## src/rtl/parking_gate_arbiter.sv

```systemverilog
// Shared parking barrier arbiter: exit beats entries, entries round-robin; all outputs registered.
// Latency: request -> grant/gate_open in 1 cycle; shortest transaction is 4 cycles; requests are sampled only in IDLE.
module parking_gate_arbiter #(
    parameter int CAPACITY     = 10,
    parameter int OPEN_TIMEOUT = 15
) (
    input  logic       clk_2,
    input  logic       reset,
    input  logic       req_in0,
    input  logic       req_in1,
    input  logic       req_out,
    input  logic       pass,
    output logic [2:0] grant,
    output logic       gate_open,
    output logic [3:0] count,
    output logic       full,
    output logic       timeout_evt
);

    typedef enum logic [1:0] {IDLE, OPEN, PASSING, COMMIT} state_t;

    localparam logic [3:0] CAP  = 4'(CAPACITY);
    localparam logic [7:0] TMAX = 8'(OPEN_TIMEOUT - 1);

    state_t     state, state_nx;
    logic [2:0] grant_nx;
    logic       gate_nx;
    logic [3:0] count_nx;
    logic       tevt_nx;
    logic       ptr, ptr_nx;
    logic [7:0] timer, timer_nx;

    logic elig_out, elig_in0, elig_in1;

    assign elig_out = req_out && (count != 4'd0);
    assign elig_in0 = req_in0 && (count < CAP);
    assign elig_in1 = req_in1 && (count < CAP);

    always_comb begin
        state_nx = state;
        grant_nx = grant;
        gate_nx  = gate_open;
        count_nx = count;
        tevt_nx  = 1'b0;
        ptr_nx   = ptr;
        timer_nx = timer;

        case (state)
            IDLE: begin
                grant_nx = 3'b000;
                gate_nx  = 1'b0;
                if (elig_out)
                    grant_nx = 3'b100;
                else if (elig_in0 && elig_in1)
                    grant_nx = ptr ? 3'b010 : 3'b001;
                else if (elig_in0)
                    grant_nx = 3'b001;
                else if (elig_in1)
                    grant_nx = 3'b010;

                if (grant_nx != 3'b000) begin
                    state_nx = OPEN;
                    gate_nx  = 1'b1;
                    timer_nx = 8'd0;
                end
            end

            OPEN: begin
                // A passage seen on the expiry cycle still counts as a passage.
                if (pass) begin
                    state_nx = PASSING;
                end else if (timer == TMAX) begin
                    state_nx = IDLE;
                    grant_nx = 3'b000;
                    gate_nx  = 1'b0;
                    tevt_nx  = 1'b1;
                end else begin
                    timer_nx = timer + 8'd1;
                end
            end

            PASSING: begin
                if (!pass) begin
                    state_nx = COMMIT;
                    gate_nx  = 1'b0;
                end
            end

            COMMIT: begin
                // Saturating update even though eligibility already bounds count.
                if (grant[2]) begin
                    if (count != 4'd0)
                        count_nx = count - 4'd1;
                end else if (grant[1:0] != 2'b00) begin
                    if (count < CAP)
                        count_nx = count + 4'd1;
                    ptr_nx = ~ptr;
                end
                state_nx = IDLE;
                grant_nx = 3'b000;
                gate_nx  = 1'b0;
            end

            default: begin
                state_nx = IDLE;
                grant_nx = 3'b000;
                gate_nx  = 1'b0;
            end
        endcase
    end

    always_ff @(posedge clk_2) begin
        if (reset) begin
            state       <= IDLE;
            grant       <= 3'b000;
            gate_open   <= 1'b0;
            count       <= 4'd0;
            full        <= 1'b0;
            timeout_evt <= 1'b0;
            ptr         <= 1'b0;
            timer       <= 8'd0;
        end else begin
            state       <= state_nx;
            grant       <= grant_nx;
            gate_open   <= gate_nx;
            count       <= count_nx;
            full        <= (count_nx == CAP);
            timeout_evt <= tevt_nx;
            ptr         <= ptr_nx;
            timer       <= timer_nx;
        end
    end

endmodule

```

## config.mk

```make
export PLATFORM = ihp-sg13g2
export DESIGN_NAME = parking_gate_arbiter
export DESIGN_NICKNAME = d
export VERILOG_FILES = /design/src/rtl/parking_gate_arbiter.sv
export SDC_FILE = /design/constraint.sdc
export NUM_CORES = 1
export LEC_CHECK = 0
export BUFFER_PORTS_ARGS = -buffer_cell sg13g2_buf_2
export CAP_MARGIN = 20
export CORE_AREA = 17 17 80 83
export CTS_BUF_LIST = sg13g2_buf_2 sg13g2_buf_4 sg13g2_buf_8
export DETAILED_ROUTE_END_ITERATION = 10
export DIE_AREA = 0 0 97 100
export PLACE_DENSITY = 0.86
export SYNTH_ARGS = -nofsm -noshare
export SYNTH_HDL_FRONTEND = slang
export SYNTH_SLANG_ARGS = --single-unit
```

## constraint.sdc

```tcl
create_clock -name clk_2 -period 1.8 [get_ports clk_2]
set_input_delay 0.09 -clock clk_2 [delete_from_list [all_inputs] [get_ports clk_2]]
set_output_delay 0.09 -clock clk_2 [all_outputs]
set_load 0.1 [all_outputs]
```

* Word-level counts from Yosys, hierarchy flattened
Cells that the tools add are included.
Word-level totals: register bits 21, bits of input ports 6, output and inout port bits 10, logic and storage cells 71
Cells by class: add/subtract/negate cells 3, magnitude comparators 1, equal/unequal tests 11, mux-type cells 29, bitwise gates (word level) 3, reductions and logical operators 16
Operators with widths (count):
- $mux W8 | 3
- $mux W4 | 5
- $mux W2 | 8
- $pmux W8 S2 | 1
- $mux W3 | 4
- $reduce_and A3 Y1 | 4
- $ne A2 B2 Y1 const B | 5
- $pmux W3 S3 | 1
- $add A8 B1 Y8 const B | 1
- $eq A8 B4 Y1 const B | 1
- $pmux W2 S4 | 1
- $reduce_bool A3 Y1 | 2
- $mux W1 | 5
- $add A4 B1 Y4 const B | 1
- $eq A2 B2 Y1 const B | 2
- $eq A4 B4 Y1 const B | 1
- $logic_and A1 B1 Y1 | 4
- $lt A4 B4 Y1 const B | 1
- $pmux W1 S4 | 1
- $reduce_and A4 Y1 | 1
- $reduce_bool A2 Y1 | 2
- $reduce_bool A4 Y1 | 1
- $sub A4 B1 Y4 const B | 1
- $ne A3 B3 Y1 const B | 1
- 4 further kinds | 6

* Longest topological paths before layout
Gate-level depths: netlist of run 1.
depth in word-level cells 10, depth in mapped cells 7, gate-level depth less buffers 5

* Worst setup path after synthesis of run 1
Ideal clock, no wire load.
kind register to register, start point register count[0], end point register timer[3], library setup time 0.138 ns, arrival time 1.242 ns, required time 1.662 ns, slack 0.419 ns, cell stages (with the launch flop) 8, path buffers 2, period minus slack after synthesis 1.381 ns, cells stage by stage dfrbpq_1 buf_8 or4_1 a22oi_1 or3_1 buf_8 nand2_2 a221oi_1
Between the ends: word-level cells in the longest chain between the ends 10, elaborated cells between the ends (all ways) 14, those cells by class 1 x order compare; 1 x eq/ne; 5 x mux; 7 x reduce/logical
RTL lines:
- start, declared | RTL line 15 | output logic [3:0] count,
- start signal, assigned | RTL line 126 | count <= count_nx;
- $lt A4 B4 Y1 | RTL line 36, 37
- $logic_and A1 B1 Y1 | RTL line 37 | assign elig_in1 = req_in1 && (count < CAP);
- $mux W2 | RTL line 58 | else if (elig_in1)
- $mux W2 | RTL line 56 | else if (elig_in0)
- $mux W2 | RTL line 54 | else if (elig_in0 && elig_in1)
- $mux W3 * | RTL line 52 | if (elig_out)
- $mux W3 * | RTL line 48 | case (state)
- $reduce_bool A3 Y1 * | RTL line 61 | if (grant_nx != 3'b000) begin
- $ne A2 B2 Y1 (no source line) *
- $reduce_and A4 Y1 (no source line) *
- end signal, assigned | RTL line 130 | timer <= timer_nx;
- end, declared | RTL line 31 | logic [7:0] timer, timer_nx;
Mark *: on every way between the ends. The rest lies on a longest branch, timed or not. The select of a mux whose other input is x is not followed. A chain may end at the register's enable or synchronous reset.

* Worst setup path in the final report of run 1
start point register state[1], end point register timer[3]
Between the ends: word-level cells in the longest chain between the ends 3, elaborated cells between the ends (all ways) 8, those cells by class 4 x eq/ne; 1 x mux; 3 x reduce/logical
RTL lines:
- start, declared | RTL line 25 | state_t state, state_nx;
- start signal, assigned | RTL line 123 | state <= state_nx;
- $eq A2 B1 Y1 / $logic_not A2 Y1 (equally long branches) | RTL line 48
- $ne A2 B2 Y1 (no source line) / $reduce_bool A2 Y1 (equally long branches)
- $reduce_and A4 Y1 (no source line)
Parallel ways exist; a longest one is shown, timed or not.

==> reports/qor.yml, run 1 <==
drtIter0Drc: 117
rows: 16
die_area_sq_um: 9700
cts_num_sinks: 21
grt_max_degree: 9
diodes: 0
outcome: "completed"
initial_core_util_pct: 62.4
slew_viol_final: 0
crit_type: "flop to flop"
fmax_mhz: 799
htreeDepth: 2
chipWidth_microns: 97
slew_headroom_pct: 90.5
powerDensity_nw_per_um2: 369
cts_root_buf: "buf_2"
ys_types: 31
taps: 0
vias_per_cell: 6.23
grt_overflow: 0
yosysTopAreaCellShare_pct: 43.7
drc_errors: 0
critPathCaptureType: "flop"
internal_power_mw: 0.752
cp.depth: 6
multiInputGateArea_sq_um: 1160
pwr-share-comb_pct: 15.6
clock_path_buffers: 2
routed-via-count: 1239
synthMuxAreaShare_pct: 1.62
cts_setup_buffers: 0
routabilityCongestion: 0.467
netlist_area_sq_um: 2360
yosys.area.top_type: "dfrbpq_1"
skew_ns: 0.0101
grt_pass1_wl_microns: 7160
ir_drop_v: 0.00246
setup-tns-final_ns: 0
finalSetupViolCount: 0
ys.flop_type: "dfrbpq_1"
start_kind: "flop"
holdBufCountCts: 0
synthTopCellsByCount: "dfrbpq_1, a21oi_1, nor2_1, o21ai_1, nand3_1"
grt_use_total_pct: 6.89
regArea_sq_um: 1030
first_global_vias: 1191
final_util_pct: 69.8
cp_cell_sequence: "buf_1 > nand2b_2 > nor2_2 > nand2_2 > or2_1 > a221oi_1"
antenna_found_initial: 0
yosysSeqAreaShare_pct: 43.7
place_hpwl_microns: 3420
cp.required_ns: 1.85
syn_to_final_growth_pct: 11.9
synthesis.instances: 155
wl_per_cell_microns: 21.2
ys_ff_latch: 21
fin_crit_ns: 1.25
leakagePower_nw: 82.2
drv_cap: 0
cts_inserted_buffers: 5
fin_nets: 204
worstHoldPathType: "input pin to flop"
clkTransAtPathRegs_ns: 0.07
yosysWarningCount: 1
io_buffers: 15
synth_compound_area_share_pct: 14.3
die_y_microns: 100
cp_slowest_stage_delay_ns: 0.22
rsz0062_at_grt: "false"
ant_nets: 0
clock_latency_ns: 0.20
clkPwrFrac_pct: 16.6
slowest_stage: "dfrbpq_1"
synthXorXnorAreaFrac_pct: 1.23
cts_tree: "built"
fin_crit_sh_pct: 69.6
worst_pin_slew_ns: 0.238
boundaryPins: 16
cts_resized: 0
swShare_pct: 22.6
critPathTopFamily: "simple AND/OR/NAND/NOR gates"
firstDrtPassIters: 4
path_buf_inv: 1
reg2regPathDepth: 6
syn_area_per_cell_sq_um: 15.2
synth_most_common_cell: "dfrbpq_1"
core_area_sq_um: 3770
holdPathStages: 2
synthTopCellsByArea: "dfrbpq_1, a21oi_1, o21ai_1, nand3_1, nor2_1"
p_switching_mw: 0.219
routed_wl_microns: 4220
arrival_ns: 1.31
synth-simple-area-share_pct: 31.9
hold_violations: 0
fillerInstances: 187
drive_gt1_share_pct: 13.1
worstPathMaxFanout: 8
drv_fanout: 0
pwr-share-seq_pct: 67.8
synth_comb_area_leader: "simple AND/OR/NAND/NOR gates"
==> cell families (layout without fill, tap and decap cells) <==
group           Yosys count  count (layout)
simple gates             80              80
compound gates           34              34
flops                    21              21
buf+inv                  15              39
xor+xnor                  2               2
mux                       2               2
other cells               1              21
==> per-stage QoR <==
step           worst slack (ns)  hold WS, ns  cells  cell area, sq um  total power [mW]
2_1_floorplan             0.419        0.149    175              2500             0.799
3_3_place_gp              0.614        0.268    191              2570             0.814
3_5_place_dp              0.584        0.266    191              2570             0.819
4_1_cts                   0.559       0.0496    199              2630             0.976
5_1_grt                   0.442       0.0361    199              2630              1.01
6_report                  0.548       0.0612    199              2630             0.971
==> cells in the final DEF, fill, tap and decap left out <==
cell / count
nor4_1: 3
a221oi_1: 4
nor2_1: 12
nand2_2: 2
mux2_1: 1
nor2_2: 1
o21ai_1: 12
buf_2: 20
nand2b_2: 1
inv_1: 12
or2_1: 8
a22oi_1: 2
nor2b_2: 1
a21o_1: 1
tiehi: 21
and2_1: 7
and3_1: 2
nand4_1: 7
or4_1: 3
nand2b_1: 5
a21oi_1: 15
or3_1: 1
nand2_1: 7
mux2_2: 1
dfrbpq_1: 21
nand3_1: 11
buf_1: 7
nor2b_1: 2
nor3_1: 7
xnor2_1: 2
==> final cells by class <==
type                            instances  share of cell area [%]
Clock inverter                          3                   0.620
Clock buffer                            5                    1.72
Timing Repair Buffer                   22                    7.09
Sequential cell                        21                    39.0
Inverter                                9                    1.86
Tie cell                               21                    5.79
Multi-Input combinational cell        118                    43.9
==> per-layer routing <==
| layer | vias to the layer above | routed length (microns) | GRT usage [%] |
|---|---|---|---|
| Metal5 | - | 0 | 0 |
| Metal1 | 636 | - | - |
| Metal2 | 545 | 2350 | 20.3 |
| Metal4 | 0 | 249 | 0 |
| Metal3 | 58 | 1620 | 9.00 |
==> worst paths after layout <==
path,startpoint,to,slack [ns]
max,state[1],timer[3],0.55
min,reset,grant[2],0.06
max reg2reg,state[1],timer[3],0.55
min reg2reg,grant[0],grant[0],0.31
==> flip-flops by register name (all words and copies together), names as in the netlist <==
register	flops
grant	3
timer	8
ptr	1
state	2
count	4
full	1
timeout_evt	1
gate_open	1
==> power groups by stage <==
stage	logic [mW]	registers, mW	clock network (mW)
after global placement	0.145	0.669	0
after global routing	0.164	0.658	0.189
after CTS	0.149	0.658	0.169
after floorplan	0.0924	0.706	0
after detailed placement	0.149	0.671	0
final	0.151	0.659	0.162
No activity file was read; power rests on OpenSTA's default activity.
==> run 2, diff against run 1 <==
- ABC_AREA: unset -> 1
- CORE_AREA: 17 17 80 83 -> unset
- CORE_MARGIN: unset -> 17
- CORE_UTILIZATION: unset -> 60
- DIE_AREA: 0 0 97 100 -> unset
- PLACE_DENSITY: 0.86 -> 0.85
- clock period: 1.8 -> 1.3 ns (I/O delays scaled with it)
==> run 2 against run 1 <==
- wire length up 0.43%
- clock power rose by 36%
- critical path type unchanged
- critical endpoint is now timer[5]
- clock skew decreased by 0.0021 ns
- largest power group unchanged
==> reports/qor.yml, run 2 <==
ys.flop_type: "dfrbpq_1"
fin_crit_sh_pct: 93.6
crit_start: "count[1]"
mostFrequentLayoutCell: "nand2_1"
setup-tns-final_ns: 0
arrival_ns: 1.30
die_y_microns: 97.0
swShare_pct: 23.2
chipWidth_microns: 97.0
final_cells: 235
drive_gt1_share_pct: 13.2
largest_reg_flops: 8
ys_ff_latch: 21
syn_to_final_growth_pct: 15.5
fillerInstances: 195
yosysWarningCount: 1
first_global_vias: 1241
hold_ws_ns: 0.0480
initial_core_util_pct: 63.1
ant_nets: 0
grt_max_degree: 9
vias_per_cell: 5.60
metal3WireLength_microns: 1660
skew_ns: 0.00798
crit_type: "flop to flop"
io_buffers: 15
boundaryPins: 16
clock_path_buffers: 2
grt_use_total_pct: 6.68
synth-simple-area-share_pct: 42.1
hold_path.startpoint: "reset"
rows: 16
clkPwrFrac_pct: 16.2
syn_area_per_cell_sq_um: 12.5
mostFrequentLayoutCells: "nand2_1, nor2_1, inv_1, tiehi"
yosysSeqAreaShare_pct: 43.2
slew_headroom_pct: 91.2
clock_latency_ns: 0.20
regMostFlops: "timer"
start_kind: "flop"
drtIter0Drc: 122
cts_num_sinks: 21
ys_types: 21
fin_nets: 240
hold_violations: 0
r2r-start: "count[1]"
finalSetupViolCount: 0
outcome: "completed"
clkTransAtPathRegs_ns: 0.07
synth_compound_area_share_pct: 7.47
wl_metal2_microns: 2330
fmax_mhz: 822
fin_crit_ns: 1.22
synthXorXnorAreaFrac_pct: 0.610
drc_errors: 0
internal_power_mw: 1.04
synth_comb_area_leader: "simple AND/OR/NAND/NOR gates"
yosys.area.top_type: "dfrbpq_1"
cts_inserted_buffers: 5
pwr-share-seq_pct: 67.6
synthesis.instances: 190
synthTopCellsByArea: "dfrbpq_1, nand2_1, nor2_1, nand3_1, a21oi_1"
core_area_sq_um: 3770
htreeDepth: 2
p_switching_mw: 0.315
drv_fanout: 0
wl_metal4_microns: 250
final_util_pct: 72.8
grt_overflow: 0
place_hpwl_microns: 3360
worst_pin_slew_ns: 0.220
worstHoldPathType: "input pin to flop"
routabilityCongestion: 0.535
cts_root_buf: "buf_2"
netlist_area_sq_um: 2380
place_inst: 225
synthTopCellsByCount: "nand2_1, nor2_1, dfrbpq_1"
leakagePower_nw: 75.0
cts_resized: 0
slew_viol_final: 0
synth_most_common_cell: "nand2_1"
worstPathMaxFanout: 5
diodes: 0
grt_pass1_wl_microns: 6830
die_area_sq_um: 9410
cp.required_ns: 1.38
ir_drop_v: 0.00448
cts_tree: "built"
critPathCaptureType: "flop"
pwr-share-comb_pct: 16.2
drv_cap: 0
routed_wl_microns: 4240
antenna_found_initial: 0
firstDrtPassIters: 4
wl_per_cell_microns: 18.0
synthMuxAreaShare_pct: 0
yosysTopAreaCellShare_pct: 43.2
taps: 0
layout_top_registers: "timer x8, count x4, grant x3"
routed-via-count: 1315
powerDensity_nw_per_um2: 494
## run 2: cell count changes after synthesis, sizes merged, moves of 7 or more
| cell | delta |
|---|---|
| nand2 | +39 |
| nor2 | +25 |
| inv | +11 |
| or2 | -8 |
| and2 | -7 |
## run 2: critical path, stage by stage (launching register included)
cell and delay (ns):
dfrbpq_1 0.24, nor2_1 0.05, nor2b_1 0.12, nor2_1 0.09, nor2_1 0.12, nand3_1 0.12, buf_4 0.11, buf_1 0.11
nand3_1 0.05, nand2_1 0.05, nor2_1 0.05
## run 2: repair_timing
action                                  in CTS  in global routing
endpoints found under the setup margin       0                  6
hold endpoints to repair                     0                  1
hold buffers                                 0                  1
setup buffers                                0                  1
## run 2: through the flow
| stage | total power [mW] | cell area, sq um | setup WS, ns |
|---|---|---|---|
| after CTS | 1.36 | 2720 | 0.0965 |
| after floorplan | 1.10 | 2530 | 0.0113 |
| after global placement | 1.14 | 2660 | 0.179 |
| after detailed placement | 1.14 | 2660 | 0.116 |
| final | 1.36 | 2750 | 0.0831 |
| after global routing | 1.42 | 2750 | -0.0300 |
## run 2: layout make-up
class                   count  area (sq um)  area share (%)
repair buffers             20           189            6.86
tie cells                  21           152            5.54
inverters                  20           120            4.36
clock inverters             3          16.3           0.594
clock buffers               5          45.4            1.65
flip-flops and latches     21          1030            37.5
multi-input cells         145          1200            43.5
## run 2: kinds of logic after synthesis
group / after synthesis
flip-flops: 21
AO/OA/AOI/OAI: 19
XOR/XNOR: 1
AND/OR/NAND/NOR: 125
other: 1
buffers and inverters: 23
## run 2: final timing paths
check             slack [ns]   endpoint  cells past startpoint
setup / recovery        0.08   timer[5]                     10
hold / removal          0.05   timer[2]                      2
setup reg to reg        0.08   timer[5]                     10
hold reg to reg         0.31  gate_open                      2
## run 2: power groups by stage
stage          Sequential [mW]  Combinational (mW)  Clock [mW]
6_report                 0.919               0.220       0.221
5_1_grt                  0.919               0.240       0.258
3_5_place_dp             0.934               0.208           0
3_3_place_gp             0.934               0.204           0
2_1_floorplan            0.982               0.113           0
4_1_cts                  0.918               0.209       0.230
## run 2: per-layer routing
metal,vias to the layer above,GRT usage [%]
Metal4,2,0.746
Metal2,568,18.6
Metal3,58,8.79
Metal1,687,-
Metal5,-,0
==> run 3, diff against run 2 <==
- CORE_AREA: unset -> 18 18 81 84
- CORE_MARGIN: 17 -> unset
- CORE_UTILIZATION: 60 -> unset
- DIE_AREA: unset -> 0 0 99 102
- PLACE_DENSITY: 0.85 -> 0.86
- clock period: 1.3 -> 1.5 ns (I/O delays scaled with it)
==> run 3 against run 2 <==
- clock power down 10%
- setup slack better by 0.10 ns
- critical path depth down 3
- power down 14%
==> reports/qor.yml, run 3 (same netlist as run 2, synthesis figures left out) <==
fin_nets: 237
fin_crit_ns: 1.31
clkTransAtPathRegs_ns: 0.07
clock_path_buffers: 2
finalSetupViolCount: 0
final_cells: 232
leakagePower_nw: 89.6
worstHoldPathType: "input pin to flop"
grt_overflow: 0
crit_type: "flop to flop"
slew_headroom_pct: 87.9
cts_inserted_buffers: 5
pre_cts_ws_ns: 0.242
hold_ws_ns: 0.0271
setup-tns-final_ns: 0
holdBufCountCts: 0
die_y_microns: 102
rows: 17
die_area_sq_um: 10100
drc_errors: 0
routed-via-count: 1317
firstDrtPassIters: 4
drv_fanout: 0
clock_latency_ns: 0.21
largest_reg_flops: 8
critPathCaptureType: "flop"
cp_cell_sequence: "nor2_2 > nand3_1 > nand2_2 > nand3_1 > nand2_2 > nand2_1 > a21oi_2"
wl_metal2_microns: 2360
routabilityCongestion: 0.551
cts_resized: 0
regMostFlops: "timer"
drv_cap: 0
chipWidth_microns: 99
rsz0062_at_grt: "false"
ant_nets: 0
stdcell_area_sq_um: 2710
first_global_vias: 1252
place_area_sq_um: 2650
vias_per_cell: 5.68
place_inst: 224
start_kind: "flop"
core_area_sq_um: 4010
syn_to_final_growth_pct: 13.9
grt_max_degree: 9
grt_pass1_wl_microns: 7500
wl_per_cell_microns: 18.4
slew_viol_final: 0
fillerInstances: 213
initial_core_util_pct: 59.4
metal3WireLength_microns: 1660
fin_crit_sh_pct: 87.6
antenna_found_initial: 0
powerDensity_nw_per_um2: 433
ir_drop_v: 0.00377
cts_setup_buffers: 0
cts_num_sinks: 21
taps: 0
layout_top_registers: "timer x8, count x4, grant x3"
routed_wl_microns: 4270
place_hpwl_microns: 3470
cts_root_buf: "buf_2"
grt_use_total_pct: 6.72
boundaryPins: 16
skew_ns: 0.0106
arrival_ns: 1.39
cp.required_ns: 1.58
mostFrequentLayoutCell: "nand2_1"
cts_tree: "built"
slowest_stage: "nand3_1"
outcome: "completed"
drtIter0Drc: 153
mostFrequentLayoutCells: "nand2_1, nor2_1"
worst_pin_slew_ns: 0.302
wl_metal4_microns: 252
cp_slowest_stage_delay_ns: 0.28
io_buffers: 15
hold_violations: 0
worstPathMaxFanout: 8
fmax_mhz: 761
fin_ws_ns: 0.186
htreeDepth: 2
drive_gt1_share_pct: 12.9
diodes: 0
## run 3: cell types whose count changed in the layout (fill, tap and decap cells not counted), sizes merged
cell / before / now
buf: 24 / 22
dlygate4sd3: 1 / 0
## run 3: routing by layer
metal | vias to the layer above | track usage [%] | part of all wire [%]
Metal2 | 584 | 19.0 | 55
Metal4 | 0 | 0 | 5.9
Metal5 | - | 0 | 0
Metal1 | 678 | - | -
Metal3 | 55 | 8.92 | 39
## run 3: layout make-up
type	instances	area [sq um]	area share, %
repair buffers	17	152	5.62
multi-input cells	145	1200	44.1
inverters	20	120	4.42
flip-flops and latches	21	1030	38.0
clock buffers	5	45.4	1.67
tie cells	21	152	5.62
clock inverters	3	16.3	0.602
## run 3: worst paths after layout
path,start,end,slack [ns],depth (start not counted)
worst max register to register,count[1],timer[2],0.19,7
worst min register to register,gate_open,gate_open,0.32,2
worst min-delay path,pass,timeout_evt,0.03,2
worst max-delay path,count[1],timer[2],0.19,7
## run 3: critical path, delay by kind of cell, from the launching register on
kind	cells	cell delay, ns
simple gates	6	0.87
flops	1	0.24
compound gates	1	0.07
## run 3: power breakdown
| part | internal [mW] | switching [mW] | total [mW] |
|---|---|---|---|
| combinational | 0.0469 | 0.135 | 0.182 |
| sequential | 0.779 | 0.0158 | 0.795 |
| clock | 0.0726 | 0.125 | 0.198 |
## run 3: metrics by stage
step,utilization (%),total power [mW]
2_1_floorplan,-,0.949
3_3_place_gp,66.1,0.985
3_5_place_dp,66.1,0.989
4_1_cts,67.6,1.18
5_1_grt,67.6,1.23
6_report,67.6,1.17
